--- src/rtl/branch_fallback_gen_if.sv ---
// ============================================================================
// Module      : branch_fallback_gen_pkg / branch_fallback_gen_if
// Description : Shared types and the resolution/update bus used by
//               branch_fallback_gen.
// Revision    : 1.0 - initial release
// ============================================================================
`default_nettype none

package branch_fallback_gen_pkg;
  typedef logic [31:0] addr_t;

  typedef enum logic [1:0] {
    NO_BRANCH      = 2'd0,
    PREDICT_TAKEN  = 2'd1,
    PREDICT_TARGET = 2'd2,
    DIRECT_JUMP    = 2'd3
  } predict_t;

  // Prediction record captured at fetch time and carried down the pipe
  typedef struct packed {
    predict_t instr_type;
    logic     is_taken;
    addr_t    target_addr;
  } sbe_predict_t;
endpackage

interface branch_fallback_gen_if #(
  parameter int CNT_W = 32
);
  import branch_fallback_gen_pkg::*;

  // Resolution side (execute/commit -> block)
  logic         res_valid_i;
  logic         res_ready_o;
  addr_t        res_pc_i;
  sbe_predict_t res_predict_i;
  logic         res_taken_i;
  addr_t        res_target_i;

  // Redirect back to fetch
  logic         mispredict_o;
  addr_t        redirect_pc_o;

  // Predictor update stream (block -> BHT/BTB)
  logic         fb_ready_i;
  logic         fb_valid_o;
  addr_t        fb_branch_pc_o;
  logic         fb_branch_taken_o;
  addr_t        fb_target_addr_o;
  predict_t     fb_type_o;

  // Statistics
  logic [CNT_W-1:0] stat_branches_o;
  logic [CNT_W-1:0] stat_mispredicts_o;

  // Environment side: offers resolutions, consumes redirects and updates
  modport master (
    output res_valid_i, res_pc_i, res_predict_i, res_taken_i, res_target_i,
    output fb_ready_i,
    input  res_ready_o, mispredict_o, redirect_pc_o,
    input  fb_valid_o, fb_branch_pc_o, fb_branch_taken_o, fb_target_addr_o, fb_type_o,
    input  stat_branches_o, stat_mispredicts_o
  );

  // Block side
  modport slave (
    input  res_valid_i, res_pc_i, res_predict_i, res_taken_i, res_target_i,
    input  fb_ready_i,
    output res_ready_o, mispredict_o, redirect_pc_o,
    output fb_valid_o, fb_branch_pc_o, fb_branch_taken_o, fb_target_addr_o, fb_type_o,
    output stat_branches_o, stat_mispredicts_o
  );
endinterface

`default_nettype wire

--- src/rtl/branch_fallback_gen.sv ---
// ============================================================================
// Module      : branch_fallback_gen
// Description : Resolution-side branch checker. Flags mispredictions with a
//               registered one-cycle redirect and replays predictor updates
//               from a small circular queue, one per cycle.
// Revision    : 1.0 - initial release
// ============================================================================
`default_nettype none

module branch_fallback_gen
  import branch_fallback_gen_pkg::*;
#(
  parameter int FB_DEPTH = 4,
  parameter int CNT_W    = 32
) (
  input  wire logic clk_i,
  input  wire logic rst_i,
  input  wire logic debug_mode_i,
  branch_fallback_gen_if.slave bus
);

  localparam int c_ptr_w = $clog2(FB_DEPTH);
  localparam logic [c_ptr_w:0] c_ptr_one = {{c_ptr_w{1'b0}}, 1'b1};
  localparam logic [CNT_W-1:0] c_cnt_one = {{(CNT_W-1){1'b0}}, 1'b1};

  typedef struct packed {
    addr_t    pc;
    logic     taken;
    addr_t    target;
    predict_t typ;
  } fb_entry_t;

  fb_entry_t          r_mem [FB_DEPTH];
  logic [c_ptr_w:0]   r_head;
  logic [c_ptr_w:0]   r_tail;
  logic               r_mispredict;
  addr_t              r_redirect_pc;
  logic [CNT_W-1:0]   r_stat_br;
  logic [CNT_W-1:0]   r_stat_mis;

  logic               w_empty;
  logic               w_full;
  logic               w_accept;
  logic               w_is_branch;
  logic               w_mispredict;
  logic               w_push;
  logic               w_pop;
  logic               w_fb_valid;
  addr_t              w_redirect_pc;
  fb_entry_t          w_head;
  fb_entry_t          w_new_entry;

  // Full when the pointers agree on index but differ in the wrap bit
  assign w_empty = (r_head == r_tail);
  assign w_full  = (r_head[c_ptr_w] != r_tail[c_ptr_w]) &&
                   (r_head[c_ptr_w-1:0] == r_tail[c_ptr_w-1:0]);

  assign w_accept    = bus.res_valid_i && !w_full;
  assign w_is_branch = (bus.res_predict_i.instr_type != NO_BRANCH);

  // Wrong direction, or right "taken" direction but wrong destination
  assign w_mispredict = w_accept && w_is_branch &&
                        ((bus.res_taken_i != bus.res_predict_i.is_taken) ||
                         (bus.res_taken_i && bus.res_predict_i.is_taken &&
                          (bus.res_target_i != bus.res_predict_i.target_addr)));

  assign w_redirect_pc = bus.res_taken_i ? bus.res_target_i : (bus.res_pc_i + 32'd4);

  // Direction predictions always train; target predictions only on a miss
  assign w_push = w_accept && !debug_mode_i &&
                  ((bus.res_predict_i.instr_type == PREDICT_TAKEN) ||
                   ((bus.res_predict_i.instr_type == PREDICT_TARGET) && w_mispredict));

  assign w_fb_valid = !w_empty && !debug_mode_i;
  assign w_pop      = w_fb_valid && bus.fb_ready_i;

  assign w_new_entry = '{pc:     bus.res_pc_i,
                         taken:  bus.res_taken_i,
                         target: bus.res_target_i,
                         typ:    bus.res_predict_i.instr_type};

  assign w_head = r_mem[r_head[c_ptr_w-1:0]];

  // Queue storage needs no reset: the outputs are masked while empty
  always_ff @(posedge clk_i) begin
    if (w_push) begin
      r_mem[r_tail[c_ptr_w-1:0]] <= w_new_entry;
    end
  end

  // Head/tail pointers; reset empties the queue immediately
  always_ff @(posedge clk_i or posedge rst_i) begin
    if (rst_i) begin
      r_head <= '0;
      r_tail <= '0;
    end else begin
      if (w_push) r_tail <= r_tail + c_ptr_one;
      if (w_pop)  r_head <= r_head + c_ptr_one;
    end
  end

  // One-cycle redirect pulse; the target pc is held between pulses
  always_ff @(posedge clk_i or posedge rst_i) begin
    if (rst_i) begin
      r_mispredict  <= 1'b0;
      r_redirect_pc <= '0;
    end else begin
      r_mispredict <= w_mispredict;
      if (w_mispredict) r_redirect_pc <= w_redirect_pc;
    end
  end

  // Saturating statistics, frozen while the core is halted in debug
  always_ff @(posedge clk_i or posedge rst_i) begin
    if (rst_i) begin
      r_stat_br  <= '0;
      r_stat_mis <= '0;
    end else if (!debug_mode_i) begin
      if (w_accept && w_is_branch && (r_stat_br != '1)) r_stat_br  <= r_stat_br + c_cnt_one;
      if (w_mispredict && (r_stat_mis != '1))           r_stat_mis <= r_stat_mis + c_cnt_one;
    end
  end

  assign bus.res_ready_o        = !w_full;
  assign bus.mispredict_o       = r_mispredict;
  assign bus.redirect_pc_o      = r_redirect_pc;
  assign bus.fb_valid_o         = w_fb_valid;
  assign bus.fb_branch_pc_o     = w_empty ? '0 : w_head.pc;
  assign bus.fb_branch_taken_o  = w_empty ? 1'b0 : w_head.taken;
  assign bus.fb_target_addr_o   = w_empty ? '0 : w_head.target;
  assign bus.fb_type_o          = w_empty ? NO_BRANCH : w_head.typ;
  assign bus.stat_branches_o    = r_stat_br;
  assign bus.stat_mispredicts_o = r_stat_mis;

endmodule

`default_nettype wire
--- src/flat_wrapper.sv ---
// flat-port wrapper written by rule: the top's interface ports become plain ports
module branch_fallback_gen_flat import branch_fallback_gen_pkg::*;
#(
  parameter int FB_DEPTH = 4,
  parameter int CNT_W    = 32
)
  (clk_i, rst_i, debug_mode_i, bus_res_valid_i, bus_res_pc_i, bus_res_predict_i, bus_res_taken_i, bus_res_target_i, bus_fb_ready_i, bus_res_ready_o, bus_mispredict_o, bus_redirect_pc_o, bus_fb_valid_o, bus_fb_branch_pc_o, bus_fb_branch_taken_o, bus_fb_target_addr_o, bus_fb_type_o, bus_stat_branches_o, bus_stat_mispredicts_o);
  branch_fallback_gen_if #(.CNT_W(CNT_W)) bus_i ();
  input  wire logic clk_i;
  input  wire logic rst_i;
  input  wire logic debug_mode_i;
  input wire logic [$bits(bus_i.res_valid_i)-1:0] bus_res_valid_i;
  input wire logic [$bits(bus_i.res_pc_i)-1:0] bus_res_pc_i;
  input wire logic [$bits(bus_i.res_predict_i)-1:0] bus_res_predict_i;
  input wire logic [$bits(bus_i.res_taken_i)-1:0] bus_res_taken_i;
  input wire logic [$bits(bus_i.res_target_i)-1:0] bus_res_target_i;
  input wire logic [$bits(bus_i.fb_ready_i)-1:0] bus_fb_ready_i;
  output wire logic [$bits(bus_i.res_ready_o)-1:0] bus_res_ready_o;
  output wire logic [$bits(bus_i.mispredict_o)-1:0] bus_mispredict_o;
  output wire logic [$bits(bus_i.redirect_pc_o)-1:0] bus_redirect_pc_o;
  output wire logic [$bits(bus_i.fb_valid_o)-1:0] bus_fb_valid_o;
  output wire logic [$bits(bus_i.fb_branch_pc_o)-1:0] bus_fb_branch_pc_o;
  output wire logic [$bits(bus_i.fb_branch_taken_o)-1:0] bus_fb_branch_taken_o;
  output wire logic [$bits(bus_i.fb_target_addr_o)-1:0] bus_fb_target_addr_o;
  output wire logic [$bits(bus_i.fb_type_o)-1:0] bus_fb_type_o;
  output wire logic [$bits(bus_i.stat_branches_o)-1:0] bus_stat_branches_o;
  output wire logic [$bits(bus_i.stat_mispredicts_o)-1:0] bus_stat_mispredicts_o;
  assign bus_i.res_valid_i = bus_res_valid_i;
  assign bus_i.res_pc_i = bus_res_pc_i;
  assign bus_i.res_predict_i = bus_res_predict_i;
  assign bus_i.res_taken_i = bus_res_taken_i;
  assign bus_i.res_target_i = bus_res_target_i;
  assign bus_i.fb_ready_i = bus_fb_ready_i;
  assign bus_res_ready_o = bus_i.res_ready_o;
  assign bus_mispredict_o = bus_i.mispredict_o;
  assign bus_redirect_pc_o = bus_i.redirect_pc_o;
  assign bus_fb_valid_o = bus_i.fb_valid_o;
  assign bus_fb_branch_pc_o = bus_i.fb_branch_pc_o;
  assign bus_fb_branch_taken_o = bus_i.fb_branch_taken_o;
  assign bus_fb_target_addr_o = bus_i.fb_target_addr_o;
  assign bus_fb_type_o = bus_i.fb_type_o;
  assign bus_stat_branches_o = bus_i.stat_branches_o;
  assign bus_stat_mispredicts_o = bus_i.stat_mispredicts_o;
  branch_fallback_gen #(.FB_DEPTH(FB_DEPTH), .CNT_W(CNT_W)) u_core (.clk_i(clk_i), .rst_i(rst_i), .debug_mode_i(debug_mode_i), .bus(bus_i));
endmodule
--- config.mk ---
export PLATFORM = ihp-sg13g2
export DESIGN_NAME = branch_fallback_gen_flat
export DESIGN_NICKNAME = d
export VERILOG_FILES = /design/src/rtl/branch_fallback_gen_if.sv /design/src/rtl/branch_fallback_gen.sv /design/src/flat_wrapper.sv
export SDC_FILE = /design/constraint.sdc
export NUM_CORES = 1
export LEC_CHECK = 0
export ABC_AREA = 1
export BUFFER_PORTS_ARGS = -buffer_cell sg13g2_buf_2
export CAP_MARGIN = 20
export CORE_ASPECT_RATIO = 1.25
export CORE_UTILIZATION = 45
export DETAILED_ROUTE_END_ITERATION = 12
export PLACE_DENSITY = 0.67
export SLEW_MARGIN = 20
export SYNTH_ARGS = -nofsm -noshare
export SYNTH_HDL_FRONTEND = slang
export SYNTH_SLANG_ARGS = --single-unit
--- constraint.sdc ---
create_clock -name clk_i -period 2.95 [get_ports clk_i]
set_input_delay 0.1475 -clock clk_i [delete_from_list [all_inputs] [get_ports clk_i]]
set_output_delay 0.1475 -clock clk_i [all_outputs]
set_load 0.01 [all_outputs]
==> Word-level counts from Yosys, hierarchy flattened <==
Memory sizes are Yosys's and may differ from the RTL's.
Cells that the tools add are included.
W data, S select, Z words.
{ "totals": {"elab_cells": 50, "memories": 1, "output_inout_bits": 166, "ram_bits": 268, "ff_bits": 103, "in_bits": 105} }
{ "classes": {"n_reduce_logical": 21, "n_addsub": 5, "bitwise": 1, "n_eq_ne": 9, "muxes": 7} }
{ "mem_list": {"columns": ["name", "depth", "word_bits", "read_ports", "rd_clocked_by_memory_dff", "write_ports", "line", "text"], "rows": [
  ["u_core.r_mem", 4, 67, 1, 0, 1, "branch_fallback_gen.sv:33", "fb_entry_t r_mem [FB_DEPTH];"]
]} }
{ "op_table": {"columns": ["operator", "n"], "rows": [
  ["$mux W32", 3],
  ["$add A32 B1 Y32 const B", 2],
  ["$ne A32 B32 Y1 const B", 2],
  ["$add A32 B3 Y32 const B", 1],
  ["$ne A32 B32 Y1", 1],
  ["$logic_and A1 B1 Y1", 13],
  ["$add A3 B1 Y3 const B", 2],
  ["$reduce_and A2 Y1", 2],
  ["$eq A3 B3 Y1", 1],
  ["$logic_not A1 Y1", 3],
  ["$mux W1", 3],
  ["$eq A2 B1 Y1 const B", 1],
  ["$eq A2 B2 Y1", 1],
  ["$eq A2 B2 Y1 const B", 1],
  ["$logic_or A1 B1 Y1", 2],
  ["$mux W2", 1],
  ["$ne A1 B1 Y1", 2],
  ["$reduce_bool A2 Y1", 1],
  ["$not A1 Y1", 1]
]} }

==> Depth between registers and ports, before layout <==
{ "depth": {"depth_word": 11, "depth_mapped": 28, "ltp_nobuf": 27} }

==> Worst setup path before layout <==
No wires, ideal clock.
{ "synth_timing": {"path_kind": "register -> register", "from": "register u_core.r_stat_mis[1], in the netlist u_core.bus.stat_mispredicts_o[1]", "to": "register u_core.r_stat_mis[0], in the netlist u_core.bus.stat_mispredicts_o[0]", "slack_ps": 475, "setup_ps": 126, "path_stages_with_launch": 27, "period_less_slack_ps": 2475, "t_required_ps": 2824, "path_buffers": 3, "arrival_ps": 2349, "path_cell_list": "dfrbpq_1 > nand2_2 > nor2b_2 > nand2_2 > nor2_2 > nand2_2 > nor2b_2 > nand2_2 > nor2b_2 > nand2_2 > nor2_2 > nand3_1 > nor2_2 > nand2_2 > nor2_2 > nand2_2 > nor2_2 > nand2_2 > nor2_2 > nand4_1 > buf_4 > nor3_2 > nand4_1 > nand3_1 > buf_8 > buf_16 > xnor2_1"} }
{ "synth_rtl": {"columns": ["element", "line", "text"], "rows": [
  ["start, declared", "branch_fallback_gen.sv:39", "logic [CNT_W-1:0] r_stat_mis;"],
  ["start signal, assigned", "branch_fallback_gen.sv:120", "if (w_mispredict && (r_stat_mis != '1)) r_stat_mis <= r_stat_mis + c_cnt_one;"]
]} }

==> Worst setup path in the final report <==
{ "layout_timing": {"from": "register u_core.r_stat_mis[2], in the netlist u_core.bus.stat_mispredicts_o[2]", "to": "register u_core.r_stat_mis[19], in the netlist u_core.bus.stat_mispredicts_o[19]"} }
{ "layout_via": {"elab_chain_cells": 3, "elab_cells_between_ends": 4, "cone_classes": "add/sub: 1; eq/ne: 1; reduce/logical: 2"} }
{ "layout_rtl": {"columns": ["element"], "rows": [
  ["branches (longest 3 deep; another with $add A32 B1 Y32)"]
]} }
Several ways; the timed one is not identified.
A chain may end at the register's enable or synchronous reset.

==> reports/qor.txt <==
DP Area: 37220 um^2
PD cells: 494.4 nW/um^2
P_int: 14480 uW
Hold Vio Cnt, Final: 0
Syn Inst Count: 1998
clock latency at the later pin of the worst-skew pair: 0.28 ns
Core Rows: 79
register bit count reported by yosys: 371
Metal4 routed WL: 3111 um
Hold WC Path Type: in -> reg
initial antenna violation count: 0
Yosys cell types: 32
Avg Cell Area, Syn: 16.23 um^2
top-count cell post-synth: dfrbpq_1
post-route cell area: 40010 um^2
Setup crit start kind: flip-flop
Net Sw Frac: 26.79%
CTS Buf Count: 56
Sw Pwr: 5298 uW
Critical Path End Type: flip-flop
Leak: 2.200 uW
Initial Util: 45.33%
CP Buf/Inv Count: 2
Req. time, crit path: 3.10 ns
die height: 335.1 um
First-pass DRT Iterations: 5
top post-synthesis cells by area: dfrbpq_1, a21oi_1, nor2_1
Synth Cell Area: 32420 um^2
CTS root buf: buf_16
vias per cell: 5.897
CTS clk-pin slew, worst paths: 0.02 ns
GRT overflow: 0
I/O Buffers: 270
clk_skew: 0.005192 ns
Slowest cell on crit path: dfrbpq_2
Synth top cells by count: dfrbpq_1, a21oi_1, nor2_1
Max FO, Critical Path: 7
Final ANT Viol Nets: 0
Max rail drop VDD: 6235 uV
clk buf depth: 3
crit path time final: 2.701 ns
Metal2 wire length: 41030 um
period utilization: 91.57%
sequential power share: 52.4%
fmax: 370.2 MHz
crit path kind: reg -> reg
measured slew at the worst slew-check pin: 0.6391 ns
vias in the first global route: 15751
CP top delay family: simple AND/OR/NAND/NOR gates
Tapcells: 0
Clock Sink Count: 371
Total GRT Usage: 10.62%
H-tree lvl count: 3
reg2reg setup slack: 0.25 ns
CP arrival: 2.85 ns
first-pass GRT wire length: 113300 um
DRT iter0 DRCs: 900
Util after Layout: 55.93%
Slew HR: 74.51%
post-synth top area cell: dfrbpq_1
die area: 92180 um^2
Residual DRC: 0
ANT cells: 0
Area growth, synth to finish: 23.40%
wire per inst: 28.50 um
Clk pwr share: 21.9%
Routed WL: 76390 um
ys flop type: dfrbpq_1
die width: 275.1 um
# hold bufs at CTS: 0
uppermost layer routed: Metal5
warning count from the yosys run: 1
Metal3 wire len: 32250 um
Top cell by count, worst path: nand2_2
Final Max Slew Viols: 0
share of cells above drive strength 1: 15.45%
max incr delay on CP: 0.20 ns
endpoints failing setup: 0
Comb power frac: 25.7%
# nets final: 2785
Yosys top cell area share: 56.06%
Placer Congestion: 0.5482
number of max-cap violations: 0
IO Count: 271
largest net degree at the start of global routing: 9
outcome: finished, final reports clean
max-fanout violation count: 0
CTS tree: done
via count: 15805
placed wire-length estimate: 61940 um
CORE AREA: 71530 um^2
Seq/Total Area, Yosys: 56.06%
[state kept, by name, indices dropped and copies added (netlist names)]
register / count
u_core.r_mem: 268
u_core.bus.redirect_pc_o: 32
u_core.bus.stat_branches_o: 32
u_core.bus.stat_mispredicts_o: 32
u_core.r_head: 3
u_core.r_tail: 3
u_core.bus.mispredict_o: 1
[cells by family (layout without fill, tap and decap cells)]
logic type	Yosys count	after routing	synth area share [%]
AOI/OAI and AO/OA	601	601	18.06
and+or+nand+nor	586	586	14.59
DFF	371	371	56.06
buffers and inverters	356	771	7.449
xor gates and xnor gates	74	74	3.313
muxes	9	9	0.5037
other	1	268	0.02239
[layer usage]
layer	up-vias	GRT usage (%)
Metal1	8030	-
Metal2	7395	27.02
Metal3	378	16.08
Metal4	2	0.5844
Metal5	-	0
[what timing repair did]
| item | in CTS | in global routing |
|---|---|---|
| endpoints found under the setup margin | 0 | 38 |
| gates resized for setup | 0 | 15 |
| endpoints found under the hold margin | 0 | 0 |
| setup buffers | 0 | 14 |
[layout make-up]
type / count / area, um^2
clock buffer: 58 / 2631
fill: 3927 / 31520
inverter: 208 / 1134
multi-input combinational: 1270 / 11830
sequential: 371 / 18180
tie: 268 / 1945
timing repair buffer: 505 / 4286
[worst paths after layout]
| path | start | end | depth (start not counted) |
|---|---|---|---|
| min in group asynchronous | rst_i | u_core.bus.stat_mispredicts_o[28] | 2 |
| worst max-delay path | u_core.bus.stat_mispredicts_o[2] | u_core.bus.stat_mispredicts_o[19] | 25 |
| worst min-delay path | bus_res_predict_i[33] | u_core.r_mem[2][1] | 2 |
| max in group asynchronous | rst_i | u_core.bus.redirect_pc_o[24] | 5 |
| worst min register to register | u_core.r_mem[1][17] | u_core.r_mem[1][17] | 2 |
| worst max register to register | u_core.bus.stat_mispredicts_o[2] | u_core.bus.stat_mispredicts_o[19] | 25 |
[power groups by stage]
| stage | registers [uW] | clock network, uW | logic (uW) |
|---|---|---|---|
| after CTS | 10300 | 4370 | 5140 |
| after global routing | 10500 | 4540 | 5750 |
| final | 10400 | 4340 | 5090 |
| after detailed placement | 10400 | 0 | 5110 |
| after global placement | 10300 | 0 | 5010 |
| after floorplan | 10200 | 0 | 2880 |
[layout by cell type (no fill, tap or decap), types with 2 or more instances in the layout]
master and n:
nor2_2 9, buf_2 282, nor2_1 307, tiehi 268, nand3b_1 2, nor3_2 10
nand2b_1 4, nand4_1 11, and3_1 2, buf_1 213, nand3_1 39, nor4_1 5
a21oi_1 310, buf_8 4, and2_1 2, nand2_2 38, nor3_1 8, buf_16 58
nor2b_1 16, inv_1 207, nand2_1 129, o21ai_1 206, dfrbpq_2 3, a221oi_1 69
xnor2_1 53, a22oi_1 16, mux2_1 9, xor2_1 21, nor2b_2 3, buf_4 6
dfrbpq_1 368
[through the flow]
stage | total power, uW | setup TNS, ns | hold WS (ns) | std cells | setup slack [ns]
global placement | 15340 | 0 | 0.2768 | 2608 | 0.2081
CTS | 19860 | 0 | 0.04412 | 2666 | 0.05149
finish | 19780 | 0 | 0.08383 | 2680 | 0.2487
detailed placement | 15500 | 0 | 0.2769 | 2608 | 0.04967
floorplan | 13080 | 0 | 0.2638 | 2265 | 0.4746
global route | 20790 | -0.07141 | 0.05661 | 2680 | -0.01400
(Power assumes the default switching activity.)
